## src/rtl/jogo_pkg.sv

```systemverilog
// Shared definitions for the game controller.
//   - estado_t   : 4-bit FSM state encodings driven onto state_f
//   - PREMIO_*   : last-winner codes driven onto premio_f
//   - DIG_W      : width of one BCD digit
//   - SCORE_W    : width of each score bus
//   - digito_igual() : BCD digit compare that rejects values above 9
package jogo_pkg;

    localparam int DIG_W   = 4;
    localparam int SCORE_W = 5;

    typedef enum logic [3:0] {
        s0  = 4'b0000,
        s1  = 4'b0001,
        s2  = 4'b0010,
        s3  = 4'b0011,
        s4  = 4'b0100,
        sg1 = 4'b0101,
        sg2 = 4'b0110,
        sg0 = 4'b0111,
        sgx = 4'b1000
    } estado_t;

    localparam logic [1:0] PREMIO_NONE = 2'b00;
    localparam logic [1:0] PREMIO_P1   = 2'b01;
    localparam logic [1:0] PREMIO_P2   = 2'b10;

    // A non-BCD digit never matches, even if the secret code itself were
    // (mis)configured with a non-BCD nibble.
    function automatic logic digito_igual(input logic [DIG_W-1:0] d,
                                          input logic [DIG_W-1:0] r);
        return (d <= DIG_W'(9)) && (d == r);
    endfunction

endpackage

```

## src/rtl/detector_borda.sv

```systemverilog
// Rising-edge detector for a level input.
//   clk, rst : clock, asynchronous active-high reset
//   sinal    : level input (already synchronous to clk)
//   borda    : one-cycle pulse on the cycle where sinal goes 0 -> 1
// A level held high produces exactly one pulse.
module detector_borda (
    input  logic clk,
    input  logic rst,
    input  logic sinal,
    output logic borda
);

    logic sinal_q;

    always_ff @(posedge clk or posedge rst) begin
        if (rst) sinal_q <= 1'b0;
        else     sinal_q <= sinal;
    end

    assign borda = sinal & ~sinal_q;

endmodule

```

## src/rtl/controle_jogo.sv

```systemverilog
// Two-player code-entry game controller.
//   clk, rst  : clock, asynchronous active-high reset
//   digito    : BCD digit from switches
//   confirma  : confirm key (level; only its rising edge acts)
//   cancela   : abort current entry (level, honoured in s1..s4)
//   jogador   : 0 = player 1, 1 = player 2 (sampled on the first digit)
//   state_f   : current FSM state encoding
//   premio_f  : last winner (00 none, 01 player 1, 10 player 2)
//   p1_f/p2_f : saturating player scores
// All outputs come straight from registers.
module controle_jogo
    import jogo_pkg::*;
#(
    parameter logic [15:0] CODE        = 16'h1234,
    parameter int          HOLD_CYCLES = 4,
    parameter int          SCORE_MAX   = 9
) (
    input  logic               clk,
    input  logic               rst,
    input  logic [DIG_W-1:0]   digito,
    input  logic               confirma,
    input  logic               cancela,
    input  logic               jogador,
    output logic [3:0]         state_f,
    output logic [1:0]         premio_f,
    output logic [SCORE_W-1:0] p1_f,
    output logic [SCORE_W-1:0] p2_f
);

    localparam int CNT_W = $clog2(HOLD_CYCLES + 1);

    // digit 0 is the most significant nibble of CODE
    localparam logic [DIG_W-1:0] D0 = CODE[15:12];
    localparam logic [DIG_W-1:0] D1 = CODE[11:8];
    localparam logic [DIG_W-1:0] D2 = CODE[7:4];
    localparam logic [DIG_W-1:0] D3 = CODE[3:0];

    estado_t            state;
    logic [3:0]         m;
    logic               jog;
    logic [CNT_W-1:0]   cnt;
    logic               ev;

    detector_borda u_borda (
        .clk   (clk),
        .rst   (rst),
        .sinal (confirma),
        .borda (ev)
    );

    function automatic logic [SCORE_W-1:0] sat_inc(input logic [SCORE_W-1:0] v);
        return (v >= SCORE_W'(SCORE_MAX)) ? SCORE_W'(SCORE_MAX) : v + 1'b1;
    endfunction

    always_ff @(posedge clk or posedge rst) begin
        if (rst) begin
            state    <= s0;
            m        <= '0;
            jog      <= 1'b0;
            cnt      <= '0;
            premio_f <= PREMIO_NONE;
            p1_f     <= '0;
            p2_f     <= '0;
        end else begin
            case (state)
                s0: if (ev) begin
                    jog   <= jogador;
                    m[0]  <= digito_igual(digito, D0);
                    state <= s1;
                end
                // cancela outranks a simultaneous confirm edge
                s1: if (cancela) begin
                    m     <= '0;
                    state <= s0;
                end else if (ev) begin
                    m[1]  <= digito_igual(digito, D1);
                    state <= s2;
                end
                s2: if (cancela) begin
                    m     <= '0;
                    state <= s0;
                end else if (ev) begin
                    m[2]  <= digito_igual(digito, D2);
                    state <= s3;
                end
                s3: if (cancela) begin
                    m     <= '0;
                    state <= s0;
                end else if (ev) begin
                    m[3]  <= digito_igual(digito, D3);
                    state <= s4;
                end
                s4: if (cancela) begin
                    m     <= '0;
                    state <= s0;
                end else if (ev) begin
                    if (&m) state <= jog ? sg2 : sg1;
                    else    state <= sg0;
                end
                // score/prize are written on the way out of sg1/sg2 so they
                // are already visible in the first sgx cycle
                sg1: begin
                    p1_f     <= sat_inc(p1_f);
                    premio_f <= PREMIO_P1;
                    cnt      <= '0;
                    state    <= sgx;
                end
                sg2: begin
                    p2_f     <= sat_inc(p2_f);
                    premio_f <= PREMIO_P2;
                    cnt      <= '0;
                    state    <= sgx;
                end
                sg0: begin
                    cnt   <= '0;
                    state <= sgx;
                end
                // counter starts at 0 on entry, so the last sgx cycle is
                // the one holding HOLD_CYCLES-1
                sgx: if (cnt == CNT_W'(HOLD_CYCLES - 1)) begin
                    cnt   <= '0;
                    state <= s0;
                end else begin
                    cnt <= cnt + 1'b1;
                end
                default: state <= s0;
            endcase
        end
    end

    assign state_f = state;

endmodule
```

## config.mk

```make
export PLATFORM = asap7
export DESIGN_NAME = controle_jogo
export DESIGN_NICKNAME = d
export VERILOG_FILES = /design/src/rtl/jogo_pkg.sv /design/src/rtl/detector_borda.sv /design/src/rtl/controle_jogo.sv
export SDC_FILE = /design/constraint.sdc
export NUM_CORES = 1
export LEC_CHECK = 0
export BUFFER_PORTS_ARGS = -buffer_cell BUFx2_ASAP7_75t_R
export CORE_AREA = 2 2 9.1 9.3
export CORNER = WC
export CTS_CLUSTER_DIAMETER = 25
export DETAILED_ROUTE_END_ITERATION = 10
export DIE_AREA = 0 0 11.1 11.3
export GPL_ROUTABILITY_DRIVEN = 0
export PLACE_DENSITY = 0.65
export SETUP_SLACK_MARGIN = 40.0
export SLEW_MARGIN = 20
export SYNTH_ARGS = -nofsm -noshare
export SYNTH_HDL_FRONTEND = slang
export SYNTH_SLANG_ARGS = --single-unit
```

## constraint.sdc

```tcl
# times in ps, capacitances in fF
create_clock -name clk -period 470 [get_ports clk]
set_input_delay 23.5 -clock clk [delete_from_list [all_inputs] [get_ports clk]]
set_output_delay 23.5 -clock clk [all_outputs]
set_load 3 [all_outputs]
```

==> results.txt, run 1 <==
The clock passes through at most 2 buffers. The number of antenna diodes in the final layout is 0. The routed layout has 1703 vias. After detailed routing, the number of remaining DRC violations is 0. Relative to the synthesized area, the layout overhead comes to 23.9%. The startpoint identified for the worst register-to-register timing path is state_f[0]$_DFFE_PP0P_. The count of cells along the worst register-to-register path is 5, and the total of buffers placed on input and output ports is 22. The worst hold path stage count is 3. Clock edge transition at the registers on the reported setup and hold paths: 58 ps. Most common cell after layout, fill and taps aside: BUFx2_ASAP7_75t_R.

Clock latency on the worst-skew pair, taken at its later pin, is 72 ps. The global-route usage over all layers was 0.0456; the synthesized area per cell was 0.132 µm². The tools report the data arrival time of the critical path as 460 ps. TritonCTS built the clock tree.

The core outline area is 49.3 µm², and the sequential share of the synthesized area is 0.403. Of all nets on the critical path, the largest fanout is 7. The tightest min-delay check is of the input pin to register type.

The cell row count is 26. The worst-case headroom to the max-slew limit was 0.549. In the layout the commonest cells are 43 x BUFx2_ASAP7_75t_R, 23 x DFFASRHQNx1_ASAP7_75t_R, 23 x TIEHIx1_ASAP7_75t_R. The max-slew violation total from the final report was 0. Hold is met by 6.15 ps.

Setup violations remaining at the end of the flow were counted as 0. The run gives 1551 as the number of global-route vias before repair. From left edge to right edge, the die measures 11.1 µm. For the worst setup path, the data required time is 515 ps. The run gives 0 as the count of endpoints failing hold in the final timing report.

The type of origin of the critical path is a register. The fraction of layout cells with a size suffix above 1 was 0.330. The logs give 1 for the number of H-tree levels and 0.311 for the portion of total power attributed to sequential cells.

The flow ran to the end, and the final reports show no timing, DRC or antenna violations. Sink of the worst hold path: jog$_DFFE_PP0P_. After legalization and detailed placement, the total HPWL measured 361 µm. The most used flip-flop cell after synthesis is DFFASRHQNx1_ASAP7_75t_R. After layout, the worst setup slack is 55.3 ps.

The tools report the mapped cell area as 21.6 µm². The type of destination of the critical path is a register. The top achievable clock speed was 2410 MHz; the stage delay of the slowest cell on the critical path was 125 ps.

The count of antenna-violating nets left after detailed routing is 0, and the proportion of power drawn by the clock network is 0.072. The class of the most critical setup path was register to register. Walking the worst path, the cells encountered are BUFx2, AND4x1, AOI221x1, OR5x1, OAI21x1.

IR analysis of the VDD net gives a maximum drop of 1.84 mV. The number of sinks handled by clock tree synthesis is 23, and the worst slack after detailed placement is 46.5 ps. The worst path buffer plus inverter count came out at 1. The cell sitting at the root of the clock tree is a BUFx2_ASAP7_75t_R. The final layout contains 234 nets.

The endpoint identified for the worst register-to-register timing path is m[3]$_DFFE_PP0P_. Setup repair after global routing left no endpoint under its margin. For the pin with the worst max-slew slack, the measured transition is 144 ps.

The post-detailed-routing wire length was 457 µm; the boundary pin count was 25. Start point of the critical path: state_f[0]$_DFFE_PP0P_. For the starting utilization of the core area, the log shows 0.439.

The logs give 0.616 for the combinational group share of total power and 7.56 ps for the worst clock skew on the final layout. The smallest clock period supported by the final layout is computed as 415 ps. Broken down by cell family, the worst path's largest delay share belongs to simple AND/OR/NAND/NOR gates. The power per cell area is 10400 nW/µm², and the number of buffers created by CTS is 3. The final cycle utilization of the critical path is 0.882, and the synthesis-stage register bit count is 23. The logs give 15 for the maximum number of pins on one net before global-route repair and 743 µm for the global-route wire length before repair. The summed negative setup slack over all endpoints came out at 0 ps.

Among all stages on the critical path, the largest delay is contributed by DFFASRHQNx1_ASAP7_75t_R. The startpoint identified for the worst hold timing path is jogador. In this run, the number of DRC markers left after iteration 0 of detailed routing was 49. For the instance count of the mapped netlist, the log shows 164. The tool flagged a number of max-cap violations equal to 0.

The die outline area is 125 µm². For the count of warnings emitted by yosys, the log shows 1. The average vias per placed instance was 6.17; the total leakage power was 0.252 µW. The number of detailed-routing iterations run before antenna repair was 2; the wire length per cell was 1.66 µm.

For this design the total switching power over the nets is 125 µW. The tools report the total internal power as 154 µW. The share of async-settable or async-resettable flops after synthesis is 1.00, and the reg2reg setup slack is 55 ps. The count of cell types in the netlist was 28; the floorplan die height was 11.3 µm. Net switching share of the total power: 0.447. Gates resized during post-CTS repair numbered 0. The number of cells on the critical path came out at 5. For the global-route congestion overflow total, the log shows 0.
-- cells in the mapped netlist (5+ instances only) --
master,n,area (µm²)
AO21x1_ASAP7_75t_R,13,1.14
BUFx2_ASAP7_75t_R,6,0.437
OR4x1_ASAP7_75t_R,8,0.816
AND3x1_ASAP7_75t_R,8,0.700
DFFASRHQNx1_ASAP7_75t_R,23,8.72
AOI21x1_ASAP7_75t_R,6,0.700
OR3x1_ASAP7_75t_R,6,0.525
OA21x2_ASAP7_75t_R,11,1.12
OAI21x1_ASAP7_75t_R,12,1.40
NOR2x1_ASAP7_75t_R,7,0.612
NAND2x1_ASAP7_75t_R,12,1.05
OR2x2_ASAP7_75t_R,5,0.437
INVx1_ASAP7_75t_R,17,0.744
-- worst max path at each step --
stage	end
global route	m[3]$_DFFE_PP0P_
detailed placement	m[3]$_DFFE_PP0P_
floorplan	m[3]$_DFFE_PP0P_
CTS	p2_f[2]$_DFFE_PP0P_
global placement	state_f[2]$_DFFE_PP0P_
finish	m[3]$_DFFE_PP0P_
-- cell families after synthesis --
| kind of cell | after synthesis | synth area share |
|---|---|---|
| buffers and inverters | 28 | 0.0721 |
| other | 2 | 0.00404 |
| flip-flops | 23 | 0.403 |
| AND/OR/NAND/NOR | 61 | 0.268 |
| AO/OA/AOI/OAI | 49 | 0.245 |
| XOR/XNOR | 1 | 0.00741 |
-- flip-flops by register name, summed over array words and instances, names as in the netlist --
| signal | flops |
|---|---|
| u_borda.sinal_q | 1 |
| state_f | 4 |
| premio_f | 2 |
| m | 4 |
| jog | 1 |
| p2_f | 4 |
| p1_f | 4 |
| cnt | 3 |
-- stage by stage --
step / instances / utilization / cell area, µm² / power (µW)
CTS: 272 / 0.538 / 26.5 / 276
finish: 276 / 0.544 / 26.8 / 279
global placement: 263 / 0.524 / 25.8 / 253
detailed placement: 263 / 0.524 / 25.8 / 255
global route: 276 / 0.544 / 26.8 / 292
floorplan: 187 / - / 22.6 / 222
-- power by group through the flow --
stage | clock network [µW] | registers [µW] | logic (µW)
2_1_floorplan | 0 | 85.7 | 137
3_3_place_gp | 0 | 90.4 | 162
3_5_place_dp | 0 | 91.0 | 164
6_report | 20.2 | 86.8 | 172
5_1_grt | 22.2 | 88.6 | 181
4_1_cts | 20.6 | 88.9 | 166
-- worst min-delay path: cells and delay by family --
| kind | cells | cell delay, ps |
|---|---|---|
| and+or+nand+nor | 1 | 40 |
| buffers and inverters | 1 | 23 |
| AOI/OAI and AO/OA | 1 | 25 |
-- repair_timing --
item / CTS / global route
hold endpoints to repair: 11 / 1
hold buffers: 4 / 1
setup buffers: 1 / 3
setup endpoints to repair: 1 / 3
-- routing by layer --
layer  global-route usage  vias to the layer above  wire length, µm  share of wire
M1                      -                      668                -              -
M2                  0.103                      915              176           0.39
M3                 0.0890                       99              224           0.49
M4                 0.0135                       21               37          0.081
M5                 0.0154                        0               18          0.039
M6                      0                        0                0              0
M7                      0                        -                0              0
-- area by class of cell --
cell class | instances | area (µm²)
Clock buffer | 4 | 0.292
Fill cell | 275 | 22.5
Inverter | 21 | 0.977
Multi-Input combinational cell | 111 | 11.3
Sequential cell | 23 | 8.72
Tap cell | 52 | 1.52
Tie cell | 25 | 1.09
Timing Repair Buffer | 40 | 2.93
Note: power is estimated with default switching activity, not from simulation.
==> run 2: changes to the inputs <==
--- a/config.mk
+++ b/config.mk
@@ -6,13 +6,13 @@
 export NUM_CORES = 1
 export LEC_CHECK = 0
 export BUFFER_PORTS_ARGS = -buffer_cell BUFx2_ASAP7_75t_R
-export CORE_AREA = 2 2 9.1 9.3
+export CORE_AREA = 2 2 8.9 9.1
 export CORNER = WC
 export CTS_CLUSTER_DIAMETER = 25
 export DETAILED_ROUTE_END_ITERATION = 10
-export DIE_AREA = 0 0 11.1 11.3
+export DIE_AREA = 0 0 10.9 11.1
 export GPL_ROUTABILITY_DRIVEN = 0
-export PLACE_DENSITY = 0.65
+export PLACE_DENSITY = 0.68
 export SETUP_SLACK_MARGIN = 40.0
 export SLEW_MARGIN = 20
 export SYNTH_ARGS = -nofsm -noshare
==> results.txt, run 2 (synthesis results as in run 1) <==
The total power is 280 µW (was 279 µW), and the required time reported for the critical path endpoint is 524 ps (was 515 ps). The count of cells along the worst register-to-register path is 5 (unchanged), and the maximum net fanout on the critical path is 8 (was 7). The post-detailed-routing wire length is 469 µm (was 457 µm).

The actual slew at the worst max-slew pin works out to 162 ps (was 144 ps). The final cycle utilization of the critical path was 0.885 (was 0.882); the remaining design rule violation count was 0 (unchanged). The worst slack after detailed placement is 43.2 ps (was 46.5 ps).

Start point of the critical path: state_f[3]$_DFFE_PP0P_ (was state_f[0]$_DFFE_PP0P_). The endpoint of the most critical register-to-register path was m[2]$_DFFE_PP0P_ (was m[3]$_DFFE_PP0P_). The detailed router's first-iteration violation count is 24 (was 49). Setup repair after global routing left no endpoint under its margin.

The tools report the reg2reg setup slack as 54 ps (was 55 ps). The total number of vias was 1672 (was 1703); the area of placed instances was 25.7 µm² (was 25.8 µm²). Total of buffers placed on input and output ports: 22 (unchanged). The run gives 3 (unchanged) as the number of buffers created by CTS. The worst hold path class was input pin to asynchronous set/reset pin (was input pin to register). The count of endpoints failing hold in the final timing report was 0 (unchanged). The logs give 0.494 (was 0.549) for the worst-case headroom to the max-slew limit and 26.7 µm² (was 26.8 µm²) for the total non-filler cell area in the finished layout. The top achievable clock speed came out at 2410 MHz (about the same). The data arrival time of the critical path is 470 ps (was 460 ps). Type of origin of the critical path: a register (unchanged).

The run gives 45.9 µm² (was 49.3 µm²) as the core outline area. The power per cell area was 10500 nW/µm² (was 10400 nW/µm²). The startpoint of the worst-slack reg-to-reg timing path is state_f[3]$_DFFE_PP0P_ (was state_f[0]$_DFFE_PP0P_). The fraction of layout cells with a size suffix above 1 is 0.327 (was 0.330). The HPWL reported at the end of detailed placement is 380 µm (was 361 µm). Class of the most critical setup path: register to register (unchanged). The stage delay of the slowest cell on the critical path came out at 139 ps (was 125 ps). The maximum number of pins on one net before global-route repair was 15 (unchanged); the die outline area was 121 µm² (was 125 µm²). The number of fillers in the final layout was 265 (was 275); the total inserted antenna cells was 0 (unchanged).

The tools report the boundary pin count as 25 (unchanged). The smallest hold slack was 3.30 ps (was 6.15 ps). The average vias per placed instance works out to 6.12 (was 6.17).

The wire length per cell came out at 1.72 µm (was 1.66 µm). Chip width: 10.9 µm (was 11.1 µm). The tools report the type of destination of the critical path as a register (unchanged). The number of sinks handled by clock tree synthesis is 23 (unchanged).

The number of H-tree levels is 1 (unchanged). For the starting utilization of the core area, the log shows 0.471 (was 0.439). The worst clock skew on the final layout is 8.96 ps (was 7.56 ps). Final critical path time including I/O delays and setup: 416 ps (was 415 ps).

The worst path buffer plus inverter count was 0 (was 1). Floorplan die height: 11.1 µm (was 11.3 µm). The logs give 0 (unchanged) for the number of maximum-capacitance violations and 0 (unchanged) for the global-route congestion overflow total.

The clock network latency to the later pin of the worst-skew pair is 74 ps (was 72 ps). Family with the most delay on the worst path: simple AND/OR/NAND/NOR gates (unchanged). The run gives 2 (unchanged) as the maximum count of clock buffers along a single path. The summed negative setup slack over all endpoints was 0 ps (unchanged); the global-route wire length before repair was 771 µm (was 743 µm). Sequence of cells on the critical path: NAND2x1, OR4x1, OR5x1, OA211x2, AOI21x1 (was BUFx2, AND4x1, AOI221x1, OR5x1, OAI21x1). Clock edge transition at the registers on the reported setup and hold paths: 64 ps (was 58 ps). The total leakage power was 0.252 µW (about the same). The layout net count came out at 233 (was 234).

The run gives 25 (was 26) as the cell row count. The clock tree root driver cell was BUFx2_ASAP7_75t_R (unchanged). The maximum VDD drop is 2.07 mV (was 1.84 mV), and the number of endpoints failing setup at the final stage is 0 (unchanged).

The global-route usage over all layers came out at 0.0483 (was 0.0456). The cell at the slowest stage of the critical path is DFFASRHQNx1_ASAP7_75t_R (unchanged). TritonCTS built the clock tree.

Most common cell after layout, fill and taps aside: BUFx2_ASAP7_75t_R (unchanged). The count of antenna-violating nets left after detailed routing is 0 (unchanged), and the area added between synthesis and finish is 23.3% (was 23.9%). The max-slew violation total from the final report is 0 (unchanged). The number of global-route vias before repair is 1647 (was 1551). The number of detailed-routing iterations run before antenna repair was 2 (unchanged).

The flow ran to the end, and the final reports show no timing, DRC or antenna violations. The final critical-path setup slack is 54.2 ps (was 55.3 ps). Most frequent cells in the layout: 41 x BUFx2_ASAP7_75t_R, 23 x DFFASRHQNx1_ASAP7_75t_R, 23 x TIEHIx1_ASAP7_75t_R (was 43 x BUFx2_ASAP7_75t_R, 23 x DFFASRHQNx1_ASAP7_75t_R, 23 x TIEHIx1_ASAP7_75t_R).
run 2: where the power goes:
part           switching (µW)  internal, µW  leakage [µW]
registers                20.9          67.1        0.0530
logic                    90.8          80.8         0.195
clock network            13.7          6.77       0.00377
total                     125           155         0.252
run 2: worst max path at each step:
stage,end,depth (start not counted)
3_3_place_gp,p2_f[2]$_DFFE_PP0P_,5
6_report,m[2]$_DFFE_PP0P_,5
5_1_grt,state_f[0]$_DFFE_PP0P_,5
2_1_floorplan,m[3]$_DFFE_PP0P_,5
4_1_cts,m[2]$_DFFE_PP0P_,6
3_5_place_dp,p2_f[2]$_DFFE_PP0P_,5
run 2: final cells by class:
cell class / instances / area [µm²] / share of cell area
tie cells: 25 / 1.09 / 0.0410
clock buffers: 4 / 0.292 / 0.0109
multi-input cells: 111 / 11.3 / 0.422
flip-flops and latches: 23 / 8.72 / 0.327
well taps: 50 / 1.46 / 0.0546
repair buffers: 39 / 2.87 / 0.108
inverters: 21 / 0.977 / 0.0366
run 2: repair_timing:
action | 4_1_cts | 5_1_grt
setup buffers | 4 | 1
pin swaps | 0 | 0
setup endpoints to repair | 1 | 1
hold buffers | 4 | 0
gates resized for setup | 0 | 0
endpoints found under the hold margin | 12 | 0
run 2: metrics by stage:
step / util / cells
after floorplan: - / 187
after global placement: 0.560 / 260
after detailed placement: 0.560 / 260
after CTS: 0.579 / 272
after global routing: 0.581 / 273
final: 0.581 / 273
run 2: tightest hold or removal path, delay by kind of cell:
family / cells / cell delay [ps]
buf+inv: 3 / 114
run 2: metal layers:
layer	share of wire	up-vias	track usage	routed length (µm)
M1	-	666	-	-
M6	0	0	0	0
M4	0.062	16	0.0137	29
M7	0	-	0	0
M5	0.034	0	0.0160	16
M2	0.38	918	0.0982	180
M3	0.52	72	0.104	242
==> run 3: changes to the inputs <==
--- a/config.mk
+++ b/config.mk
@@ -6,14 +6,15 @@
 export NUM_CORES = 1
 export LEC_CHECK = 0
 export BUFFER_PORTS_ARGS = -buffer_cell BUFx2_ASAP7_75t_R
-export CORE_AREA = 2 2 8.9 9.1
+export CORE_AREA = 0.8 0.8 7.7 7.9
 export CORNER = WC
 export CTS_CLUSTER_DIAMETER = 25
 export DETAILED_ROUTE_END_ITERATION = 10
-export DIE_AREA = 0 0 10.9 11.1
+export DIE_AREA = 0 0 8.5 8.7
 export GPL_ROUTABILITY_DRIVEN = 0
 export PLACE_DENSITY = 0.68
 export SETUP_SLACK_MARGIN = 40.0
+export SKIP_LAST_GASP = 1
 export SLEW_MARGIN = 20
 export SYNTH_ARGS = -nofsm -noshare
 export SYNTH_HDL_FRONTEND = slang
==> results.txt, run 3 (synthesis results as in run 1) <==
The stage delay of the slowest cell on the critical path was 125 ps (was 139 ps); the total leakage power was 0.250 µW (was 0.252 µW). Global-route usage over all layers: 0.0748 (was 0.0483). The worst hold path class was input pin to register (was input pin to asynchronous set/reset pin). The logs give 53 ps (was 54 ps) for the reg2reg setup slack and 23 (unchanged) for the number of sinks handled by clock tree synthesis. The maximum count of clock buffers along a single path came out at 2 (unchanged). The number of detailed-routing iterations run before antenna repair was 3 (was 2); the number of buffers created by CTS was 3 (unchanged). Sequence of cells on the critical path: BUFx3, OR4x1, OR5x1, OA211x2, AOI21x1 (was NAND2x1, OR4x1, OR5x1, OA211x2, AOI21x1). The top achievable clock speed is 2400 MHz (was 2410 MHz). Type of origin of the critical path: a register (unchanged).

Total number of vias: 1700 (was 1672). The clock network latency to the later pin of the worst-skew pair was 71 ps (was 74 ps). The run gives 0 (unchanged) as the count of endpoints failing hold in the final timing report. The run gives 48.1 µm² (was 45.9 µm²) as the core outline area.

The class of the most critical setup path was register to register (unchanged). The worst-case headroom to the max-slew limit is 0.294 (was 0.494). The worst clock skew on the final layout came out at 7.19 ps (was 8.96 ps). The layout net count was 231 (was 233). For the global-route congestion overflow total, the log shows 0 (unchanged). The busiest metal layer after global routing was M3 (unchanged). The logs give 0 (unchanged) for the number of endpoints failing setup at the final stage and 333 µm (was 380 µm) for the HPWL reported at the end of detailed placement. Chip width: 8.50 µm (was 10.9 µm). TritonCTS built the clock tree. The worst slack after detailed placement is 50.1 ps (was 43.2 ps), and the max-slew violation total from the final report is 0 (unchanged).

The tools report the data arrival time of the critical path as 468 ps (was 470 ps). The final cycle utilization of the critical path is 0.887 (was 0.885), and the cell row count is 26 (was 25). The summed negative setup slack over all endpoints is 0 ps (unchanged), and the number of maximum-capacitance violations is 0 (unchanged). The utilization of the core after routing is 0.552 (was 0.581), and the average vias per placed instance is 6.23 (was 6.12).

The boundary pin count was 25 (unchanged); the M2 usage in global routing was 0.153 (was 0.0982). The logs give 0 (unchanged) for the remaining design rule violation count and 273 (unchanged) for the count of placed standard cells in the final layout, fillers left out. For the maximum VDD drop, the log shows 2.57 mV (was 2.07 mV). Worst path buffer plus inverter count: 1 (was 0). The number of cells after detailed placement is 260 (unchanged).

The total of buffers placed on input and output ports is 22 (unchanged), and the routed length on M2 is 149 µm (was 180 µm). The logs give 521 ps (was 524 ps) for the required time reported for the critical path endpoint and 74.0 µm² (was 121 µm²) for the die outline area. Number of fillers in the final layout: 270 (was 265). The tools report the type of destination of the critical path as a register (unchanged). The most common cell after layout, fill and taps aside was BUFx2_ASAP7_75t_R (unchanged).

The fraction of layout cells with a size suffix above 1 was 0.321 (was 0.327); the final critical-path setup slack was 53.2 ps (was 54.2 ps). The clock tree root driver cell is BUFx2_ASAP7_75t_R (unchanged). The final critical path time including I/O delays and setup works out to 417 ps (was 416 ps).

The floorplan die height is 8.70 µm (was 11.1 µm), and the global-route track usage on M3 is 0.166 (was 0.104). The length of routed M3 wiring is 231 µm (was 242 µm). The family with the most delay on the worst path is simple AND/OR/NAND/NOR gates (unchanged). Setup repair after global routing left no endpoint under its margin.

The tools report the starting utilization of the core area as 0.449 (was 0.471). The cell at the slowest stage of the critical path is DFFASRHQNx1_ASAP7_75t_R (unchanged). The clock edge transition at the registers on the reported setup and hold paths is 60 ps (was 64 ps), and the total inserted antenna cells is 0 (unchanged). M4 routing resource usage after global routing: 0.0169 (was 0.0137). The maximum number of pins on one net before global-route repair was 18 (was 15); the power per cell area was 10400 nW/µm² (was 10500 nW/µm²).

Most frequent cells in the layout: 39 x BUFx2_ASAP7_75t_R, 23 x DFFASRHQNx1_ASAP7_75t_R, 23 x TIEHIx1_ASAP7_75t_R (was 41 x BUFx2_ASAP7_75t_R, 23 x DFFASRHQNx1_ASAP7_75t_R, 23 x TIEHIx1_ASAP7_75t_R). The maximum net fanout on the critical path is 8 (unchanged), and the wire length per cell is 1.55 µm (was 1.72 µm). The detailed router's first-iteration violation count was 16 (was 24); the count of antenna-violating nets left after detailed routing was 0 (unchanged). The number of H-tree levels was 1 (unchanged).

Routed length on M4: 28 µm (was 29 µm). The number of global-route vias before repair came out at 1612 (was 1647). The run finished with clean final reports.

Actual slew at the worst max-slew pin: 226 ps (was 162 ps). The area added between synthesis and finish was 22.9% (was 23.3%). The global-route wire length before repair is 706 µm (was 771 µm). The tools report the post-detailed-routing wire length as 423 µm (was 469 µm).
## run 3: changes by cell type in the layout (fill, tap and decap cells not counted)
cell	change
BUFx2_ASAP7_75t_R	-2
## run 3: stage by stage
stage	power (µW)	area (µm²)	hold slack, ps
5_1_grt	288	26.6	7.43
6_report	276	26.6	10.3
2_1_floorplan	222	22.6	4.64
3_3_place_gp	249	25.6	38.1
4_1_cts	272	26.1	0.799
3_5_place_dp	251	25.6	38.7
## run 3: where the power goes
group	internal, µW	switching, µW	leakage (µW)
Sequential	67.1	19.6	0.0530
Clock	6.77	13.3	0.00377
Combinational	78.0	90.8	0.193
## run 3: layer usage
metal	vias up	part of all wire
M4	19	0.066
M6	0	0
M3	69	0.55
M1	662	-
M2	950	0.35
M5	0	0.033
M7	-	0
## run 3: final timing paths
kind                                        start                   to  cells past startpoint
setup / recovery           state_f[1]$_DFFE_PP0P_     m[2]$_DFFE_PP0P_                      5
hold / removal                          digito[3]     m[1]$_DFFE_PP0P_                      4
setup reg to reg           state_f[1]$_DFFE_PP0P_     m[2]$_DFFE_PP0P_                      5
hold reg to reg                  m[3]$_DFFE_PP0P_     m[3]$_DFFE_PP0P_                      1
max in group asynchronous                     rst     m[1]$_DFFE_PP0P_                      4
min in group asynchronous                     rst  p1_f[1]$_DFFE_PP0P_                      3
## run 3: worst reg2reg max path: cells and delay by family, from the launching register on
kind / cells / stage delay (ps)
compound gates: 2 / 76
buf+inv: 1 / 53
flops: 1 / 125
simple gates: 2 / 142
## run 3: repair_timing
action / CTS / global route
setup endpoints to repair: 0 / 5
gates resized for setup: 0 / 1
hold endpoints to repair: 11 / 2
setup buffers: 0 / 4
hold buffers: 3 / 2
## run 3: area by class of cell
| cell class | instances | area (µm²) | area share |
|---|---|---|---|
| tie cells | 25 | 1.09 | 0.0411 |
| inverters | 21 | 0.977 | 0.0367 |
| well taps | 52 | 1.52 | 0.0570 |
| multi-input cells | 111 | 11.3 | 0.424 |
| clock buffers | 4 | 0.292 | 0.0110 |
| flip-flops and latches | 23 | 8.72 | 0.328 |
| repair buffers | 37 | 2.73 | 0.103 |
